--- src/rtl/param_mux_scanner.sv ---
// Registered NCH-to-1 channel mux with manual select and round-robin auto-scan.
// Define MUX_MASK_EN to add the ch_mask_i port that restricts which channels the scan visits.
module param_mux_scanner #(
    parameter int NCH     = 7,
    parameter int W       = 1,
    parameter int SEL_W   = 3,
    parameter int DWELL_W = 8
) (
    input  logic               clock_i,
    input  logic               resetn_i,
    input  logic [NCH*W-1:0]   data_in_i,
    input  logic [SEL_W-1:0]   sel_i,
    input  logic               mode_i,
    input  logic [DWELL_W-1:0] dwell_i,
    input  logic               hold_i,
`ifdef MUX_MASK_EN
    input  logic [NCH-1:0]     ch_mask_i,
`endif
    output logic [W-1:0]       out_o,
    output logic [SEL_W-1:0]   cur_ch_o,
    output logic               sel_err_o,
    output logic               switch_pulse_o
);

    typedef enum logic {MANUAL = 1'b0, SCAN = 1'b1} state_e;

    localparam logic [SEL_W:0] NCH_L = (SEL_W+1)'(NCH);

    state_e                   state_q;
    logic [SEL_W-1:0]         cur_ch_q, next_ch_d, adv_ch;
    logic [DWELL_W-1:0]       dwell_cnt_q, dwell_cnt_d, dwell_last;
    logic [W-1:0]             out_q;
    logic                     sel_err_q, sel_err_d, switch_pulse_q;
    logic                     adv_found;
    logic [NCH-1:0]           scan_mask;
    logic [NCH-1:0][W-1:0]    ch_data;

    assign ch_data = data_in_i;

`ifdef MUX_MASK_EN
    assign scan_mask = ch_mask_i;
`else
    assign scan_mask = '1;
`endif

    // dwell of 0 behaves as 1, so the last count index is dwell-1 clamped at 0
    assign dwell_last = (dwell_i == '0) ? '0 : dwell_i - 1'b1;

    // First enabled channel above cur_ch, searching upward with wrap (cur_ch itself excluded)
    always_comb begin : adv_search
        logic [SEL_W:0] c;
        c         = '0;
        adv_found = 1'b0;
        adv_ch    = cur_ch_q;
        for (int i = 1; i < NCH; i++) begin
            c = {1'b0, cur_ch_q} + (SEL_W+1)'(i);
            if (c >= NCH_L) c = c - NCH_L;
            if (!adv_found && scan_mask[c[SEL_W-1:0]]) begin
                adv_found = 1'b1;
                adv_ch    = c[SEL_W-1:0];
            end
        end
    end

    always_comb begin
        next_ch_d   = cur_ch_q;
        dwell_cnt_d = dwell_cnt_q;
        sel_err_d   = 1'b0;
        if (!mode_i) begin
            dwell_cnt_d = '0;
            if ({1'b0, sel_i} < NCH_L) begin
                next_ch_d = sel_i;
            end else begin
                next_ch_d = '0;
                sel_err_d = 1'b1;
            end
        end else if (state_q == MANUAL) begin
            // scan entry: stay on the current channel, restart the dwell count
            dwell_cnt_d = '0;
        end else if (!hold_i) begin
            if (dwell_cnt_q >= dwell_last) begin
                if (adv_found) begin
                    next_ch_d   = adv_ch;
                    dwell_cnt_d = '0;
                end else if (scan_mask[cur_ch_q]) begin
                    dwell_cnt_d = '0;
                end
            end else begin
                dwell_cnt_d = dwell_cnt_q + 1'b1;
            end
        end
    end

    always_ff @(posedge clock_i) begin
        if (!resetn_i) begin
            state_q        <= MANUAL;
            cur_ch_q       <= '0;
            dwell_cnt_q    <= '0;
            out_q          <= '0;
            sel_err_q      <= 1'b0;
            switch_pulse_q <= 1'b0;
        end else begin
            state_q        <= mode_i ? SCAN : MANUAL;
            cur_ch_q       <= next_ch_d;
            dwell_cnt_q    <= dwell_cnt_d;
            out_q          <= ch_data[next_ch_d];
            sel_err_q      <= sel_err_d;
            switch_pulse_q <= (next_ch_d != cur_ch_q);
        end
    end

    assign out_o          = out_q;
    assign cur_ch_o       = cur_ch_q;
    assign sel_err_o      = sel_err_q;
    assign switch_pulse_o = switch_pulse_q;

endmodule

--- config.mk ---
export PLATFORM = asap7
export DESIGN_NAME = param_mux_scanner
export DESIGN_NICKNAME = d
export VERILOG_FILES = /design/src/rtl/param_mux_scanner.sv
export SDC_FILE = /design/constraint.sdc
export NUM_CORES = 1
export LEC_CHECK = 0
export BUFFER_PORTS_ARGS = -buffer_cell BUFx2_ASAP7_75t_R
export CORE_ASPECT_RATIO = 2
export CORE_MARGIN = 1
export CORE_UTILIZATION = 51
export CORNER = TC
export CTS_CLUSTER_SIZE = 30
export DETAILED_ROUTE_END_ITERATION = 7
export GPL_ROUTABILITY_DRIVEN = 0
export PLACE_DENSITY_LB_ADDON = 0.3
export SLEW_MARGIN = 20
export SYNTH_ARGS = -nofsm -noshare
export SYNTH_HDL_FRONTEND = slang
export SYNTH_SLANG_ARGS = --single-unit
--- constraint.sdc ---
# times in ps, capacitances in fF
create_clock -name clock_i -period 400 [get_ports clock_i]
set_input_delay 60 -clock clock_i [delete_from_list [all_inputs] [get_ports clock_i]]
set_output_delay 60 -clock clock_i [all_outputs]
set_load 3 [all_outputs]
==> reports/summary.txt, run 1 <==
Final Hold Viols: 0
DP HPWL: 354.5 µm
Reg clk slew, reported paths: 27 ps
kind of critical path: primary input to register
num rows: 31
fmax: 2570 MHz
post-synthesis cell type count: 33
Fin Hold WS: 35.55 ps
worst hold start: sel_i[2]
P_leak: 21.87 nW
total power: 0.1048 mW
post-CTS sizing: 0
P per Cell Area: 4248 nW/µm²
Post-DP Area: 24.30 µm²
post-synthesis sequential area ratio: 22.71%
Post-Route Utilization: 69.13%
diodes inserted: 0
area share of the largest cell type after synthesis: 22.71%
Tot GR Track Use: 7.613%
I/O Buffers: 27
CP required: 441 ps
Reg2Reg Depth: 10
dpl ws: -35.68 ps
GRT overflow: 0
Slew @ Worst Pin: 82.51 ps
crit path max fanout: 5
final setup TNS: 0 ps
CTS buffer count: 3
via count: 1,599
Die H: 10.69 µm
vias per cell: 5.922
number of global-route vias before repair: 1,577
hold buffers post-CTS: 0
CP startpoint: dwell_i[3]
clock latency at the later pin of the worst-skew pair: 45 ps
# DRC: 0
RSZ-0062 raised after global routing: no
Synth async-reset ratio: 0%
Synth-to-Final Area Change: 28.16%
fin crit share: 97.26%
Synth Area per Inst: 0.1174 µm²
DIE AREA: 67.83 µm²
outcome: complete, no violations
worst hold path depth: 2
design area: 24.68 µm²
HP Class: primary input to register
Yosys top cell by area: DFFHQNx1
drt wl/cell: 1.533 µm
Initial DRC Count: 13
CP Launch Type: primary input
Critical Path AT: 430 ps
Max Cap Violations: 0
clk root buf: BUFx2
fillcell total: 215
final-report setup violation count: 0
FF+latch count, synth: 15
critical path capture point type: register
predominant post-synthesis flop cell: DFFHQNx1
placed cell count: 265
syn nets: 186
Worst Clk Skew: 4.838 ps
Routed WL: 414 µm
Initial Util: 53.94%
Die W: 6.345 µm
Reg-to-Reg Start: dwell_cnt_q[1]$_SDFFE_PN0N_
worst rel slew slack: 74.22%
Nets: 231
min Tclk post-route: 389.0 ps
Boundary Pins: 28
Slew Viols, Final: 0
Synth area leaders: DFFHQNx1 (23%), OA21x2 (5.8%), AND2x2 (5.5%)
antenna viol nets, final: 0
Netlist Area Pre-Place: 19.26 µm²
worst reg2reg setup slack: 15 ps
slack of the critical path: 10.96 ps
first-pass GRT wire length: 654 µm
share of post-route cells with drive strength above 1: 48.08%
core area: 35.71 µm²
H-tree levels: 1
Max IR drop VDD: 0.001208 V
DRT Pass-1 Iters: 2
largest net degree at the start of global routing: 12
maximum buffer depth of the clock tree: 2
synthesized instance count: 164
post-route insts no fill: 270
clk sinks: 15
Syn. warnings: 1
CTS tree: built
cells in the final DEF, fill, tap and decap left out, drive strengths merged:
cell type and instances:
BUF 54, INV 20, DFFHQN 15, AND2 12, OA21 11, OR3 11, AND3 10, NAND2 9
NOR2 7, OR4 6, OR2 6, OAI21 6, OA211 5, XNOR2 5, AOI21 4, NOR3 4
AO21 4, AO221 3, XOR2 3, AO31 2, AO32 2, MAJ 1, OR5 1, OAI22 1
AO22 1, AOI211 1, OA221 1, OA31 1, AOI221 1, AND4 1
final cells by class:
class / count / area, µm² / share of cell area, %
multi-input combinational: 119 / 13.18 / 53.40
sequential: 15 / 4.374 / 17.72
timing repair buffer: 50 / 4.155 / 16.83
tap: 62 / 1.808 / 7.324
inverter: 20 / 0.8748 / 3.544
clock buffer: 4 / 0.2916 / 1.181
critical path, cell delays in order:
cell     delay [ps]
BUFx2            18
OR5x1            61
BUFx3            30
OR4x1            42
OAI21x1          10
OR4x1            25
AOI21x1          23
BUFx3            25
AO31x2           18
AO32x1           41
XNOR2x1          26
OR3x1            31
AND2x2           20
cells by family after synthesis:
| group | after synthesis | share of synthesized area (%) |
|---|---|---|
| buffers and inverters | 30 | 8.857 |
| flip-flops | 15 | 22.71 |
| AND/OR/NAND/NOR | 67 | 32.63 |
| adder cells (fa/ha/maj) | 1 | 0.6813 |
| AO/OA/AOI/OAI | 43 | 28.39 |
| XOR/XNOR | 8 | 6.737 |
report_power, final:
group / internal, mW / switching (mW) / total (mW)
clock: 0.0102 / 0.0149 / 0.0251
sequential: 0.0458 / 0.00111 / 0.0469
combinational: 0.0171 / 0.0157 / 0.0328
total: 0.0731 / 0.0317 / 0.105
routing by layer:
metal / vias up / global-route usage (%) / routed length [µm]
M1: 658 / - / -
M2: 856 / 11.63 / 126
M3: 69 / 19.96 / 255
M4: 16 / 1.157 / 15
M5: 0 / 3.306 / 17
M6: 0 / 0 / 0
M7: - / 0 / 0
registers in the layout, summed over array words and instances (netlist names):
name / count
dwell_cnt_q: 8
cur_ch_o: 3
out_o: 1
sel_err_o: 1
state_q: 1
switch_pulse_o: 1
synthesized netlist by cell type, types with 2 or more instances:
cell	number
INVx1	20
AND2x2	12
AO31x2	2
AO21x1	4
NOR3x1	4
OA211x2	5
OR2x2	6
AO221x1	3
OA21x2	11
NOR2x1	7
OR4x1	6
OR3x1	11
DFFHQNx1	15
OAI21x1	6
AND3x1	10
AO32x1	2
XOR2x2	3
BUFx3	2
BUFx2	7
XNOR2x2	4
NAND2x1	9
AOI21x1	4
path summary, 6_finish.rpt:
path,endpoint
worst max-delay path,switch_pulse_o$_SDFF_PN0_
worst min-delay path,sel_err_o$_SDFF_PP0_
worst max register to register,out_o$_SDFF_PN0_
worst min register to register,dwell_cnt_q[3]$_SDFFE_PN0N_
what timing repair did:
| item | 4_1_cts | 5_1_grt |
|---|---|---|
| setup buffers | 0 | 1 |
| hold endpoints to repair | 0 | 0 |
| setup endpoints to repair | 0 | 2 |
Power figures use the tool's default switching activity.
==> inputs of run 2 (changes only) <==
CORE_UTILIZATION = 60   (was 51)
clock period = 450 ps   (was 400 ps; I/O delays follow)
==> reports/summary.txt, run 2 (same netlist as run 1, synthesis figures left out) <==
P_leak: 19.41 nW (-11%)
CP max stage delay: 75 ps (+14 ps)
Die H: 10.01 µm (-6.3%)
critical path, cell by cell: OR3x1 > AO221x1 > OA211x2 > AO221x1 > OAI21x1 > AO31x2 > OA211x2 > XNOR2x2 > OR3x1 > AND2x2
area taken by multi-input logic gates: 13.18 µm² (unchanged)
HP Class: primary input to register
antenna viol nets, final: 0 (unchanged)
post-CTS sizing: 0 (unchanged)
max reg flops: 8 (unchanged)
CP Launch Type: register
Max Cap Violations: 0 (unchanged)
H-tree levels: 1 (unchanged)
maximum buffer depth of the clock tree: 2 (unchanged)
commonest non-fill, non-tap cells in the layout: BUFx2 (30), INVx1 (20), DFFHQNx1 (15), AND2x2 (12)
DP HPWL: 307.4 µm (-13%)
num rows: 29 (-6.5%)
CTS tree: built
clk sinks: 15 (unchanged)
slowest CP cell: DFFHQNx1
Buf/Inv on CP: 0 (-3)
commonest non-fill, non-tap cell in the layout: BUFx2
kind of critical path: register to register
GRT M2 Usage: 11.13% (-0.50 points)
vias per cell: 5.896 (-0.45%)
via count: 1,468 (-8.2%)
flip-flop and latch area: 4.374 µm² (unchanged)
Post-Route Utilization: 75.39% (+6.3 points)
CP startpoint: dwell_cnt_q[0]$_SDFFE_PN0N_
diodes inserted: 0 (unchanged)
worst rel slew slack: 72.19% (-2.0 points)
I/O Buffers: 27 (unchanged)
final setup TNS: 0 ps (unchanged)
CP required: 497 ps (+55 ps)
CP delay by family, top: compound AO/OA/AOI/OAI gates
hold buffers post-CTS: 0 (unchanged)
clock latency at the later pin of the worst-skew pair: 45 ps (about the same)
crit path max fanout: 9 (+4)
Top reg by flops: dwell_cnt_q
M4 Use GR: 2.307% (+1.2 points)
M3 Use GR: 18.96% (-1.0 points)
GRT overflow: 0 (unchanged)
number of global-route vias before repair: 1,499 (-4.9%)
fillcell total: 172 (-20%)
DIE AREA: 60.13 µm² (-11%)
Post-CTS Setup Bufs: 0 (unchanged)
first-pass GRT wire length: 587 µm (-10%)
Slew @ Worst Pin: 88.98 ps (+6.470 ps)
Final Hold Viols: 0 (unchanged)
worst hold start: sel_i[2]
Worst Clk Skew: 3.855 ps (-0.9836 ps)
min Tclk post-route: 403.1 ps
Critical Path AT: 450 ps (+20 ps)
Boundary Pins: 28 (unchanged)
drt wl/cell: 1.426 µm (-7.0%)
fmax: 2481 MHz
Nets: 214 (-7.4%)
Max IR drop VDD: 0.003163 V (+160%)
# DRC: 0 (unchanged)
core area: 30.87 µm² (-14%)
Reg-to-Reg Start: dwell_cnt_q[0]$_SDFFE_PN0N_
clk root buf: BUFx2
Routed WL: 355 µm (-14%)
Slew Viols, Final: 0 (unchanged)
fin crit share: 89.58%
largest net degree at the start of global routing: 12 (unchanged)
CTS buffer count: 3 (unchanged)
critical path capture point type: register
share of post-route cells with drive strength above 1: 43.46% (-4.6 points)
final-report setup violation count: 0 (unchanged)
P per Cell Area: 4768 nW/µm² (+12%)
DRT Pass-1 Iters: 4 (+2)
Synth-to-Final Area Change: 20.82%
Tot GR Track Use: 7.426% (-0.19 points)
Reg clk slew, reported paths: 31 ps (+4 ps)
RSZ-0062 raised after global routing: no
outcome: complete, no violations
Initial Util: 62.40% (+8.5 points)
Initial DRC Count: 41 (+28)
Die W: 6.006 µm (-5.3%)
GRT busiest layer: M3
[run 2: cell count changes in the layout (fill, tap and decap cells not counted), sizes merged]
cell / previous run / this run
BUF: 54 / 37
[run 2: final timing paths]
path / cells after the start / slack (ps) / to
hold reg to reg: 2 / 69 / dwell_cnt_q[3]$_SDFFE_PN0N_
setup / recovery: 10 / 47 / switch_pulse_o$_SDFF_PN0_
setup reg to reg: 10 / 47 / switch_pulse_o$_SDFF_PN0_
hold / removal: 2 / 42 / sel_err_o$_SDFF_PP0_
[run 2: where the power goes]
group | total [mW] | internal (mW) | switching, mW
combinational | 0.0262 | 0.0132 | 0.0130
clock | 0.0430 | 0.0289 | 0.0141
sequential | 0.0418 | 0.0407 | 0.00105
total | 0.111 | 0.0828 | 0.0282
[run 2: metrics by stage]
step / total power, mW / hold WS [ps] / cells / setup WS [ps] / cell area (µm²)
2_1_floorplan: 0.06210 / 65.95 / 164 / 29.18 / 19.26
3_3_place_gp: 0.06912 / 70.53 / 245 / 3.373 / 22.61
3_5_place_dp: 0.06958 / 70.94 / 245 / 1.270 / 22.61
4_1_cts: 0.1110 / 41.80 / 249 / 48.95 / 23.27
5_1_grt: 0.1132 / 41.08 / 249 / 37.25 / 23.27
6_report: 0.1110 / 41.78 / 249 / 46.88 / 23.27
[run 2: area by class of cell]
class	count	area share (%)
multi-input combinational	119	56.64
clock buffer	4	2.820
tap	58	7.268
sequential	15	18.80
inverter	20	3.759
timing repair buffer	33	10.71
[run 2: layer usage]
layer | share of wire (%) | wire length, µm | up-vias
M6 | 0 | 0 | 0
M5 | 4.5 | 16 | 0
M2 | 28 | 99 | 774
M7 | 0 | 0 | -
M3 | 62 | 219 | 56
M4 | 5.4 | 19 | 14
M1 | - | - | 624
[run 2: worst register-to-register path: stages, from the launching register on]
cell,delay [ps]
DFFHQNx1,75
OR3x1,37
AO221x1,28
OA211x2,36
AO221x1,37
OAI21x1,29
AO31x2,28
OA211x2,46
XNOR2x2,43
OR3x1,26
AND2x2,20
==> inputs of run 3 (changes only) <==
ABC_AREA = 1   (was not set)
CORE_ASPECT_RATIO = 0.5   (was 2)
==> reports/summary.txt, run 3 <==
Logic pwr share: 33.7% (+10 points)
kind of critical path: primary input to register
I/O Buffers: 27 (unchanged)
Max Cap Violations: 0 (unchanged)
Die W: 10.57 µm (+76%)
fmax: 2555 MHz (+3.0%)
Syn. warnings: 1 (unchanged)
GRT overflow: 0 (unchanged)
Top reg by flops: dwell_cnt_q
first-pass GRT wire length: 630 µm (+7.3%)
Slew Viols, Final: 0 (unchanged)
dpl ws: 8.400 ps (+7.130 ps)
Post-DP Area: 24.47 µm² (+8.2%)
Synth area leaders: DFFHQNx1 (20%), OAI21x1 (12%), NAND2x1 (9.1%)
Nets: 240 (+12%)
P per Cell Area: 3914 nW/µm² (-18%)
fin crit share: 86.98% (-2.6 points)
outcome: complete, no violations
crit path max fanout: 6 (-3)
Max IR drop VDD: 0.001120 V (-65%)
critical path capture point type: register
Boundary Pins: 28 (unchanged)
clk root buf: BUFx2
Tot GR Track Use: 7.121% (-0.30 points)
clock latency at the later pin of the worst-skew pair: 44 ps (about the same)
total power: 0.09690 mW (-13%)
Clk pwr share: 22.9% (-16 points)
num rows: 15 (-48%)
post-CTS sizing: 0 (unchanged)
number of global-route vias before repair: 1,549 (+3.3%)
slack of the critical path: 58.60 ps (+11.72 ps)
FF+latch count, synth: 15 (unchanged)
Die H: 6.283 µm (-37%)
routed length on M2: 134 µm (+35%)
M4 wire len: 35 µm (+84%)
Critical Path AT: 424 ps (-26 ps)
CP required: 483 ps (-14 ps)
worst rel slew slack: 77.26% (+5.1 points)
share of post-route cells with drive strength above 1: 28.57% (-15 points)
Sw Share: 34.57% (+9.2 points)
H-tree levels: 1 (unchanged)
DRT Pass-1 Iters: 2 (-2)
antenna viol nets, final: 0 (unchanged)
CTS buffer count: 3 (unchanged)
Routed WL: 361 µm (+1.7%)
CTS tree: built
diodes inserted: 0 (unchanged)
Worst Clk Skew: 3.241 ps (-0.6138 ps)
Reg power frac: 43.4% (+5.8 points)
P_leak: 19.45 nW (+0.21%)
predominant post-synthesis flop cell: DFFHQNx1
top cells by count, synth: INVx1 (28), NAND2x1 (23), OAI21x1 (22), NOR2x1 (19)
Yosys top cell by area: DFFHQNx1
vias per cell: 6.538 (+11%)
Netlist Area Pre-Place: 22.02 µm² (+14%)
Post-CTS Setup Bufs: 0 (unchanged)
maximum buffer depth of the clock tree: 2 (unchanged)
final setup TNS: 0 ps (unchanged)
design area: 24.76 µm² (+6.4%)
min Tclk post-route: 391.4 ps (-11.72 ps)
Initial Util: 63.71% (+1.3 points)
Initial DRC Count: 21 (-49%)
M3 WL post-DR: 181 µm (-17%)
RSZ-0062 raised after global routing: no
Synth async-reset ratio: 0% (unchanged)
final-report setup violation count: 0 (unchanged)
post-synthesis cell type count: 26 (-21%)
Psw: 0.03350 mW (+19%)
Slew @ Worst Pin: 72.78 ps (-16.19 ps)
via count: 1,615 (+10%)
max reg flops: 8 (unchanged)
Reg clk slew, reported paths: 28 ps (-3 ps)
most common cell in the netlist: INVx1
clk sinks: 15 (unchanged)
Final Hold Viols: 0 (unchanged)
core area: 34.55 µm² (+12%)
DP HPWL: 317.8 µm (+3.4%)
synthesized instance count: 190 (+16%)
Synth-to-Final Area Change: 12.45%
syn nets: 212 (+14%)
commonest non-fill, non-tap cells in the layout: BUFx2 (31), INVx1 (28), NAND2x1 (23), OAI21x1 (22), NOR2x1 (19)
CP Launch Type: primary input
HP Class: primary input to register
commonest non-fill, non-tap cell in the layout: BUFx2
area share of the largest cell type after synthesis: 19.87% (-2.8 points)
# DRC: 0 (unchanged)
hold buffers post-CTS: 0 (unchanged)
Synth Area per Inst: 0.1159 µm² (-1.3%)
largest net degree at the start of global routing: 9 (-3)
drt wl/cell: 1.462 µm (+2.5%)
P_int: 0.06338 mW (-23%)
post-synthesis sequential area ratio: 19.87% (-2.8 points)
DIE AREA: 66.39 µm² (+10%)
==> run 3: cell count changes after synthesis, sizes merged, moves of 5 or more <==
cell,previous run,this run
AND2,12,6
AOI21,4,15
BUF,10,5
INV,20,29
NAND2,9,26
NAND3,0,5
NOR2,7,22
OA21,11,2
OA211,5,0
OAI21,6,22
OR2,6,1
OR4,6,1
XNOR2,5,0
XOR2,3,13
==> run 3: logic make-up after synthesis <==
logic type      after synthesis  synth area share, %
flops                        15                19.87
compound gates               45                23.44
simple gates                 83                39.07
xor+xnor                     13                9.603
buf+inv                      34                8.013
==> run 3: cell type report <==
cell class	instances	area, µm²
multi-input cells	141	15.88
fillers	204	9.798
flip-flops and latches	15	4.374
repair buffers	28	2.056
inverters	29	1.283
well taps	30	0.8748
clock buffers	4	0.2916
==> run 3: final timing paths <==
path | startpoint | to | slack [ps] | cells after the start
setup / recovery | dwell_i[1] | out_o$_SDFF_PN0_ | 59 | 15
hold / removal | resetn_i | sel_err_o$_SDFF_PP0_ | 47 | 2
setup reg to reg | dwell_cnt_q[1]$_SDFFE_PN0N_ | out_o$_SDFF_PN0_ | 83 | 15
hold reg to reg | dwell_cnt_q[3]$_SDFFE_PN0N_ | dwell_cnt_q[3]$_SDFFE_PN0N_ | 76 | 2
==> run 3: power groups by stage <==
stage | clock, mW | combinational [mW] | sequential (mW)
4_1_cts | 0.0224 | 0.0328 | 0.0421
2_1_floorplan | 0 | 0.0255 | 0.0433
3_5_place_dp | 0 | 0.0327 | 0.0438
6_report | 0.0222 | 0.0326 | 0.0421
3_3_place_gp | 0 | 0.0323 | 0.0438
5_1_grt | 0.0233 | 0.0342 | 0.0422
==> run 3: critical path, stage by stage <==
cell     delay (ps)
BUFx2            22
NOR2x2           24
NAND3x2          26
NAND2x1          33
INVx1            23
OAI21x1          24
OAI21x1          21
AOI21x1          32
AOI21x1          21
AND2x2           25
OAI21x1          36
NAND2x1          19
AOI21x1          16
OAI21x1          17
NAND2x2          12
==> run 3: layer usage <==
metal,GRT usage (%),share of wire (%)
M4,3.049,9.7
M6,0,0
M3,14.57,50
M2,14.76,37
M7,0,0
M5,2.238,2.8
==> run 3: metrics by stage <==
stage	utilization [%]	std cells	hold slack, ps
after floorplan	-	190	70.29
after global placement	70.80	243	73.87
after detailed placement	70.80	243	76.17
after CTS	71.65	247	45.50
after global routing	71.65	247	44.62
final	71.65	247	47.20
